File: config.mk
export PLATFORM = ihp-sg13g2
export DESIGN_NAME = mul_booth_seq
export DESIGN_NICKNAME = d
export VERILOG_FILES = /design/src/rtl/mul_booth_seq.sv
export SDC_FILE = /design/constraint.sdc
export NUM_CORES = 1
export LEC_CHECK = 0
export BUFFER_PORTS_ARGS = -buffer_cell sg13g2_buf_4
export CAP_MARGIN = 20
export CORE_UTILIZATION = 59
export CTS_CLUSTER_DIAMETER = 30
export DETAILED_ROUTE_END_ITERATION = 12
export PLACE_DENSITY = 0.86
export SLEW_MARGIN = 20
export SYNTH_ARGS = -nofsm -noshare
export SYNTH_HDL_FRONTEND = slang
export SYNTH_SLANG_ARGS = --single-unit
File: constraint.sdc
create_clock -name i_clk -period 7.4 [get_ports i_clk]
set_clock_uncertainty 0.05 [all_clocks]
set_input_delay 0.74 -clock i_clk [delete_from_list [all_inputs] [get_ports i_clk]]
set_output_delay 0.74 -clock i_clk [all_outputs]
set_load 0.005 [all_outputs]
File: src/rtl/mul_booth_seq.sv
// mul_booth_seq: iterative radix-4 Booth multiply/accumulate, 32x32(+64) -> 64, one Booth digit per cycle.
module mul_booth_seq (
  input  logic        i_clk,
  input  logic        i_rst_n,
  input  logic        i_start,
  input  logic        i_flush,
  input  logic        i_signed_op,
  input  logic        i_acc_en,
  input  logic [31:0] i_a,
  input  logic [31:0] i_b,
  input  logic [63:0] i_acc_in,
  output logic        o_busy,
  output logic        o_done,
  output logic [63:0] o_result
);
  typedef enum logic [1:0] {IDLE, RUN, DONE} state_t;
  state_t      r_state, w_next;
  logic [4:0]  r_i;
  logic [33:0] r_a;
  logic [34:0] r_b;
  logic [67:0] r_acc, w_term, w_acc_next;
  logic [63:0] r_result;
  logic [2:0]  w_d;
  logic [33:0] w_p;
  logic        w_c, w_accept, w_last;
  always_comb begin
    w_accept   = i_start & ~i_flush & (r_state != RUN);
    w_last     = r_i == 5'd16;
    w_d        = r_b[{r_i, 1'b0} +: 3];
    w_p        = (w_d == 3'b000 || w_d == 3'b111) ? '0 :
                 (w_d == 3'b001 || w_d == 3'b010) ? r_a :
                 (w_d == 3'b011) ? {r_a[32:0], 1'b0} :
                 (w_d == 3'b100) ? {~r_a[32:0], 1'b1} : ~r_a;
    w_c        = w_d[2] & ~&w_d[1:0];
    w_term     = ({{34{w_p[33]}}, w_p} + 68'(w_c)) << {r_i, 1'b0};
    w_acc_next = r_acc + w_term;
    w_next     = (r_state == RUN) ? (i_flush ? IDLE : (w_last ? DONE : RUN)) :
                 (w_accept ? RUN : IDLE);
  end
  always_ff @(posedge i_clk or negedge i_rst_n) begin
    if (!i_rst_n) begin
      r_state  <= IDLE;
      r_i      <= '0;
      r_a      <= '0;
      r_b      <= '0;
      r_acc    <= '0;
      r_result <= '0;
    end else begin
      r_state <= w_next;
      if (w_accept) begin
        r_a   <= {{2{i_a[31] & i_signed_op}}, i_a};
        r_b   <= {{2{i_b[31] & i_signed_op}}, i_b, 1'b0};
        r_acc <= i_acc_en ? {{4{i_acc_in[63] & i_signed_op}}, i_acc_in} : '0;
        r_i   <= '0;
      end else if (r_state == RUN) begin
        r_acc <= w_acc_next;
        r_i   <= w_last ? 5'd0 : r_i + 5'd1;
        if (w_last && !i_flush) r_result <= w_acc_next[63:0];
      end
    end
  end
  assign o_busy   = r_state == RUN;
  assign o_done   = r_state == DONE;
  assign o_result = r_result;
endmodule

==> flow_summary.json, run 1 <==
{
  "final_layout_size_suffix_gt1_share_pct": 13.0,
  "placed_cell_area_um2": 36500,
  "drt-wirelength-per-cell_um": 31.6,
  "num_rows": 64,
  "grt_pass1_vias": 19700,
  "hp-start": "o_result[57]",
  "num_vias": 21200,
  "slew_viol_final": 0,
  "slew-limit-headroom_pct": 75.4,
  "core-area_um2": 59000,
  "seq_area_um2": 9850,
  "synth_most_common_cell": "nand2_1",
  "syn_area_per_cell_um2": 13.3,
  "overflow": 0,
  "fin_crit_sh_pct": 95.3,
  "cts_max_level": 3,
  "ys_ff_latch": 201,
  "portBuffers": 199,
  "crit_slowest_cell": "nor4_2",
  "synth_xor_area_share_pct": 6.55,
  "rr_worst_depth": 36,
  "clk_latency_ps": 340,
  "yosys.area_share.simple_pct": 27.0,
  "dieArea_um2": 78000,
  "nets": 2994,
  "place.gp.congestion": 0.607,
  "fin_setup_tns_ps": 0,
  "yosysTopAreaCellShare_pct": 28.0,
  "cpPeakStageDelay_ps": 360,
  "cts_inserted_buffers": 64,
  "synth_area_leaders": "dfrbpq_1, mux2_1, o21ai_1",
  "layout.filler_cells": 2786,
  "drt_iter0_markers": 2163,
  "grt_max_degree": 9,
  "crit_top_cell": "a221oi_1",
  "seq_area_frac_synth_pct": 28.0,
  "drc": 0,
  "die_h_um": 279,
  "yosys_warnings": 1,
  "wl_metal3_um": 40300,
  "wirelength_um": 91700,
  "clockRootBuffer": "buf_8",
  "taps": 0,
  "metal4WireLength_um": 10100,
  "design_area_um2": 40400,
  "fmax_mhz": 142,
  "p_per_area_nw_per_um2": 229,
  "crit_fanout": 8,
  "n_antenna_cell": 0,
  "final_core_util_pct": 68.5,
  "synth_comb_area_leader": "simple AND/OR/NAND/NOR gates",
  "area_growth_pct": 14.7,
  "multi_input_comb_area_um2": 21400,
  "grt_pass1_wl_um": 138000,
  "cp.required_ps": 7540,
  "first_pass_iters": 5,
  "syn-num-nets": 2777,
  "setup.worst_path.end_class": "register",
  "dpl.hpwl_um": 72400,
  "ant_nets": 0,
  "ys.flop_type": "dfrbpq_1",
  "metal2Wirelength_um": 40900,
  "clock_sinks": 201,
  "synth.distinct_cells": 41,
  "clock_path_buffers": 3,
  "min_path_type": "reg -> reg",
  "worstSetupPathType": "reg -> reg",
  "antenna_found_initial": 0,
  "synth-compound-area-share_pct": 19.2,
  "rrSetupSlack_ps": 350,
  "drv_fanout": 0,
  "hold_violations": 0,
  "cts_tree": "done",
  "dieWidth_um": 279,
  "syn_inst": 2643,
  "power_w": 0.00927,
  "ios": 200,
  "hold_buffers": 0,
  "ir_drop_uv": 4860,
  "startpoint_type": "register",
  "r2r-end": "r_acc[61]",
  "whs_ps": 235,
  "clk_pin_slew_worst_paths_ps": 20,
  "setup_viol": 0,
  "status": "complete, no violations",
  "start_util_pct": 59.7,
  "leakage_nw": 1470,
  "hold_end": "o_result[57]",
  "grtUsageTotal_pct": 14.8,
  "drv_cap": 0,
  "yosys.area.top_type": "dfrbpq_1",
  "synth_area_um2": 35200,
  "viasPerCell": 7.30,
  "arrival_ps": 7200,
  "fin_crit_ps": 7050,
  "reg2reg_from": "r_i[1]",
  "hold_path_depth": 2,
  "synthMuxAreaShare_pct": 7.91,
  "synth_common_cells": "nand2_1, buf_1, o21ai_1",
  "tightestPinTransition_ps": 617
}
report_power, final:
group | switching, W | internal [W] | total, W
Combinational | 0.00327 | 0.00207 | 0.00534
Sequential | 0.000223 | 0.00185 | 0.00207
Clock | 0.000508 | 0.00135 | 0.00185
critical path, delay by kind of cell (launching register included):
family	cells	cell delay (ps)
DFF	1	260
AOI/OAI and AO/OA	17	2710
muxes	2	430
xor gates and xnor gates	1	190
buffers and inverters	4	730
and+or+nand+nor	12	2590
sequential cells by signal, summed over array words and instances (netlist names):
register / flops
r_i: 5
r_a: 33
r_state: 2
o_result: 64
r_acc: 64
r_b: 33
per-layer routing:
metal | share of wire (%) | GRT usage, %
Metal2 | 45 | 36.2
Metal3 | 44 | 23.1
Metal4 | 11 | 1.18
Metal5 | 0.45 | 0.0402
timing repair:
item | 4_1_cts | 5_1_grt
setup buffers | 0 | 64
gates resized for setup | 0 | 11
hold endpoints to repair | 0 | 0
endpoints found under the setup margin | 0 | 15
final cells by class:
cell class	count	area share (%)
flip-flops and latches	201	24.4
clock buffers	78	7.68
multi-input cells	1981	53.0
repair buffers	520	13.1
clock inverters	32	0.579
inverters	92	1.24
worst max path at each step:
stage                 from  depth (start not counted)        end
floorplan           r_i[1]                         44  r_acc[61]
global placement    r_i[4]                         34  r_acc[61]
detailed placement  r_i[1]                         36  r_acc[61]
CTS                 r_i[1]                         35  r_acc[61]
global route        r_i[1]                         36  r_acc[61]
finish              r_i[1]                         36  r_acc[61]
logic make-up (layout without fill, tap and decap cells):
family                 after synthesis  in the layout
flip-flops                         201            201
AO/OA/AOI/OAI                      633            633
multiplexers                       138            138
XOR/XNOR                           159            159
buffers and inverters              461            722
AND/OR/NAND/NOR                   1051           1051
per-stage QoR:
stage / cells / worst slack (ps)
after global placement: 2730 / 615
after floorplan: 2643 / 1870
after CTS: 2840 / 256
after global routing: 2904 / -21.8
final: 2904 / 345
after detailed placement: 2730 / 283
placed cells by master, fill, tap and decap left out, types with 17 or more instances in the layout:
cell type | synthesis | final
buf_1 | 257 | 294
a22oi_1 | 55 | 55
buf_16 | 4 | 58
buf_4 | 33 | 202
buf_2 | 54 | 23
or2_1 | 40 | 40
nor4_1 | 44 | 42
nand3b_1 | 17 | 17
and2_1 | 75 | 75
nand2b_1 | 39 | 39
a21o_1 | 71 | 71
and3_1 | 40 | 40
nand2_1 | 270 | 270
a221oi_1 | 111 | 111
mux2_1 | 122 | 122
nand3_1 | 92 | 92
nor4_2 | 15 | 17
nand4_1 | 28 | 28
nor2_1 | 221 | 218
a21oi_1 | 144 | 143
dfrbpq_1 | 201 | 201
inv_1 | 91 | 102
buf_8 | 21 | 21
nor3_1 | 64 | 62
nor2b_1 | 34 | 34
xnor2_1 | 120 | 120
or3_1 | 22 | 22
xor2_1 | 39 | 39
o21ai_1 | 242 | 242
or4_1 | 17 | 17
Note: power is estimated with default switching activity, not from simulation.
==> inputs of run 2 (changes only) <==
==> constraint.sdc (replaced) <==
create_clock -name i_clk -period 8.8 [get_ports i_clk]
set_clock_uncertainty 0.05 [all_clocks]
set_input_delay 0.88 -clock i_clk [delete_from_list [all_inputs] [get_ports i_clk]]
set_output_delay 0.88 -clock i_clk [all_outputs]
set_load 0.005 [all_outputs]
==> run 2 against run 1 <==
  * Critical path depth is the same
  * Sequential power shrank 16%
  * Combinational power shrank 19%
  * Non-clock buffer count shrank 73
  * Worst hold slack lost 0.94 ps
  * Maximum frequency shrank 12%
  * First-iteration DRC count shrank 8.3%
  * Worst setup slack gained 400 ps
  * Routed wire length shrank 2.3%
  * Clock-buffer cell count grew 6
  * Register-to-register slack gained 400 ps
  * Critical path type unchanged
==> flow_summary.json, run 2 (same netlist as run 1, synthesis figures left out) <==
{
  "status": "complete, no violations",
  "arrival_ps": 8210,
  "tightestPinTransition_ps": 712,
  "ant_nets": 0,
  "drv_fanout": 0,
  "crit_top_cell": "a221oi_1",
  "grtUsageTotal_pct": 14.6,
  "dieWidth_um": 279,
  "n_antenna_cell": 0,
  "slew_viol_final": 0,
  "rr_worst_depth": 36,
  "hold_buffers": 0,
  "multi_input_comb_area_um2": 21400,
  "design_area_um2": 39900,
  "final_cell_mix": "nand2_1, buf_1, o21ai_1",
  "grt_pass1_vias": 19400,
  "fin_crit_ps": 8060,
  "clk_latency_ps": 350,
  "dieArea_um2": 78000,
  "leakage_nw": 1500,
  "layout_commonest_cell": "nand2_1",
  "fin_setup_tns_ps": 0,
  "hold_path_depth": 2,
  "cp.required_ps": 8950,
  "dpl.hpwl_um": 70700,
  "seq_area_um2": 9850,
  "crit_fanout": 8,
  "clock_sinks": 201,
  "p_per_area_nw_per_um2": 194,
  "drc": 0,
  "slew-limit-headroom_pct": 71.6,
  "worst_slack_ps": 741,
  "grt_max_degree": 9,
  "setup_viol": 0,
  "start_util_pct": 59.7,
  "cts_inserted_buffers": 64,
  "worstSetupPathType": "reg -> reg",
  "min_path_type": "reg -> reg",
  "viasPerCell": 7.34,
  "place.gp.congestion": 0.597,
  "fmax_mhz": 124,
  "wirelength_um": 89500,
  "placed_cells": 2721,
  "taps": 0,
  "final_cells": 2831,
  "hold_violations": 0,
  "fin_crit_sh_pct": 91.6,
  "ir_drop_uv": 5260,
  "cts_tree": "done",
  "clock_path_buffers": 3,
  "crit_slowest_cell": "nor3_1",
  "cpPeakStageDelay_ps": 470,
  "rsz0062_at_grt": "no",
  "antenna_found_initial": 0,
  "postCtsSetupRepairBufs": 0,
  "layout.filler_cells": 2796,
  "num_vias": 20800,
  "nets": 2921,
  "placed_cell_area_um2": 36400,
  "area_growth_pct": 13.4,
  "ios": 200,
  "first_pass_iters": 5,
  "cts_resized": 0,
  "die_h_um": 279,
  "clk_pin_slew_worst_paths_ps": 20,
  "cts_max_level": 3,
  "num_rows": 64,
  "power_w": 0.00774,
  "final_layout_size_suffix_gt1_share_pct": 12.4,
  "clockRootBuffer": "buf_8",
  "overflow": 0,
  "startpoint_type": "register",
  "core-area_um2": 59000,
  "setup.worst_path.end_class": "register",
  "drt-wirelength-per-cell_um": 31.6,
  "drv_cap": 0,
  "place_ws_ps": 1050,
  "portBuffers": 199,
  "drt_iter0_markers": 1983,
  "grt_pass1_wl_um": 136000
}
## run 2: changes by cell type in the layout (fill, tap and decap cells not counted), sizes merged
| cell | previous run | this run |
|---|---|---|
| buf | 598 | 531 |
| inv | 124 | 118 |
## run 2: critical path, delay by kind of cell, from the launching register on
kind | cells | cell delay (ps)
AOI/OAI and AO/OA | 12 | 2330
DFF | 1 | 220
muxes | 2 | 420
buffers and inverters | 4 | 990
xor gates and xnor gates | 2 | 350
and+or+nand+nor | 16 | 3520
## run 2: report_power, final
group | internal (W) | switching (W)
Combinational | 0.00165 | 0.00271
Sequential | 0.00156 | 0.000182
Clock | 0.00121 | 0.000442
## run 2: through the flow
stage | hold WS (ps) | util [%]
2_1_floorplan | 220 | -
3_3_place_gp | 225 | 61.7
3_5_place_dp | 228 | 61.7
4_1_cts | 236 | 67.7
5_1_grt | 249 | 67.7
6_report | 234 | 67.7
## run 2: path summary, 6_finish.rpt
kind | start | to | slack [ps]
worst max-delay path | r_i[1] | r_acc[61] | 740
worst min-delay path | o_result[5] | o_result[5] | 230
worst max register to register | r_i[1] | r_acc[61] | 740
worst min register to register | o_result[5] | o_result[5] | 230
max in group asynchronous | i_rst_n | o_result[0] | 6520
min in group asynchronous | i_rst_n | r_b[30] | 710
## run 2: cell type report
class | count | share of cell area (%)
sequential | 201 | 24.7
clock buffer | 84 | 8.29
multi-input combinational | 1981 | 53.5
clock inverter | 26 | 0.577
inverter | 92 | 1.26
timing repair buffer | 447 | 11.7
## run 2: routing by layer
layer / part of all wire [%] / global-route usage [%] / wire length, um
Metal5: 0.41 / 0.0625 / 364
Metal4: 10 / 1.50 / 8920
Metal3: 45 / 23.3 / 39900
Metal2: 45 / 34.9 / 40300
==> inputs of run 3 (changes only) <==
--- a/config.mk
+++ b/config.mk
@@ -10,6 +10,7 @@
 export CORE_UTILIZATION = 59
 export CTS_CLUSTER_DIAMETER = 30
 export DETAILED_ROUTE_END_ITERATION = 12
+export GPL_TIMING_DRIVEN = 0
 export PLACE_DENSITY = 0.86
 export SLEW_MARGIN = 20
 export SYNTH_ARGS = -nofsm -noshare
==> run 3 against run 2 <==
  * Combinational power up 16%
  * Via count up 11%
  * Clock-buffer cell count down 6
  * Power up 6.7%
  * Global-route usage up 3.0 points
  * Utilization up 5.0 points
  * First-iteration DRC count up 30%
  * Clock power down 3%
  * Non-clock buffer count up 314
  * Highest routed layer unchanged
  * Sequential share of layout area down 1.7 points
  * Sequential cell count unchanged
  * Largest power group unchanged
==> flow_summary.json, run 3 (same netlist as run 1, synthesis figures left out) <==
{
  "status": "complete, no violations",
  "min_path_type": "reg -> reg",
  "drv_cap": 0,
  "clk_latency_ps": 340,
  "num_rows": 64,
  "fmax_mhz": 122,
  "clk_pin_slew_worst_paths_ps": 20,
  "grtUsageTotal_pct": 17.6,
  "leakage_nw": 1360,
  "num_vias": 23000,
  "fin_crit_ps": 8200,
  "dieWidth_um": 279,
  "setup.worst_path.end_class": "register",
  "place.gp.congestion": 0.629,
  "final_layout_size_suffix_gt1_share_pct": 14.5,
  "rr_worst_depth": 53,
  "grt_pass1_wl_um": 158000,
  "clock_path_buffers": 3,
  "power.net_switching_w": 0.00356,
  "hold_end": "o_result[8]",
  "wl_metal3_um": 44900,
  "die_h_um": 279,
  "internal-power_w": 0.00470,
  "metal2Wirelength_um": 44000,
  "drc": 0,
  "arrival_ps": 8350,
  "cp.required_ps": 8950,
  "rrSetupSlack_ps": 600,
  "drt_iter0_markers": 2579,
  "dieArea_um2": 78000,
  "p_per_area_nw_per_um2": 193,
  "power_frac_comb_pct": 61.0,
  "metal4WireLength_um": 16600,
  "crit_fanout": 8,
  "clock_sinks": 201,
  "start_util_pct": 59.7,
  "layout_commonest_cell": "buf_1",
  "cts_inserted_buffers": 62,
  "reg2reg_from": "r_i[1]",
  "dpl.hpwl_um": 86200,
  "nets": 3233,
  "taps": 0,
  "tightestPinTransition_ps": 553,
  "core-area_um2": 59000,
  "worstSetupPathType": "reg -> reg",
  "viasPerCell": 7.33,
  "fin_crit_sh_pct": 93.2,
  "hold_path_depth": 2,
  "cts_max_level": 3,
  "portBuffers": 198,
  "rsz0062_at_grt": "no",
  "hold_buffers": 0,
  "antenna_found_initial": 0,
  "slew-limit-headroom_pct": 77.9,
  "drt-wirelength-per-cell_um": 34.1,
  "swShare_pct": 43.0,
  "ant_nets": 0,
  "drv_fanout": 0,
  "ir_drop_uv": 7130,
  "postCtsSetupRepairBufs": 0,
  "cts_resized": 0,
  "power_w": 0.00826,
  "hp-start": "o_result[8]",
  "cts_tree": "done",
  "p_seq_share_pct": 19.6,
  "grt_pass1_vias": 21300,
  "slew_viol_final": 0,
  "cpPeakStageDelay_ps": 260,
  "startpoint_type": "register",
  "crit_top_cell": "buf_1",
  "ios": 200,
  "grt_max_degree": 9,
  "hold_violations": 0,
  "pwr-share-clk_pct": 19.3,
  "setup_viol": 0,
  "whs_ps": 234,
  "area_growth_pct": 21.8,
  "wirelength_um": 107000,
  "final_cell_mix": "buf_1, nand2_1, o21ai_1",
  "overflow": 0,
  "fin_setup_tns_ps": 0,
  "r2r-end": "r_acc[61]",
  "crit_slowest_cell": "nor4_2",
  "first_pass_iters": 5,
  "clockRootBuffer": "buf_8",
  "n_antenna_cell": 0
}
## run 3: layout make-up
class,instances,area [um^2]
sequential,201,9850
clock buffer,78,3150
clock inverter,30,258
multi-input combinational,1981,21400
inverter,92,503
timing repair buffer,392,4280
fill,2619,16100
buffer,369,3510
## run 3: through the flow
stage / util, % / std cells / area (um^2) / setup WS (ps)
6_report: 72.7 / 3143 / 42900 / 597
5_1_grt: 72.7 / 3143 / 42900 / 174
3_5_place_dp: 67.0 / 3035 / 39500 / 824
2_1_floorplan: - / 2643 / 35200 / 3270
4_1_cts: 72.7 / 3143 / 42900 / 772
3_3_place_gp: 64.6 / 2841 / 38100 / 2390
## run 3: how the worst max path moves through the flow
stage,from,endpoint,slack (ps),depth (start not counted)
2_1_floorplan,r_i[1],r_acc[61],3270,44
3_3_place_gp,r_i[0],r_acc[61],2390,45
3_5_place_dp,r_i[1],r_acc[61],820,53
4_1_cts,r_i[1],r_acc[61],770,53
5_1_grt,r_i[1],r_acc[61],170,53
6_report,r_i[1],r_acc[61],600,53
## run 3: critical path, delay by kind of cell, from the launching register on
family | cells | cell delay [ps]
buf+inv | 21 | 3040
simple gates | 14 | 1980
compound gates | 17 | 2630
flops | 1 | 210
xor+xnor | 1 | 140
## run 3: per-layer routing
metal | track usage [%] | part of all wire (%)
Metal2 | 41.7 | 41
Metal3 | 26.6 | 42
Metal4 | 3.58 | 16
Metal5 | 0.263 | 1.4
## run 3: power by group through the flow
stage	clock (W)	sequential (W)	combinational, W
detailed placement	0	0.00163	0.00480
global route	0.00164	0.00164	0.00537
finish	0.00160	0.00162	0.00504
floorplan	0	0.00161	0.00354
CTS	0.00159	0.00162	0.00485
global placement	0	0.00162	0.00453
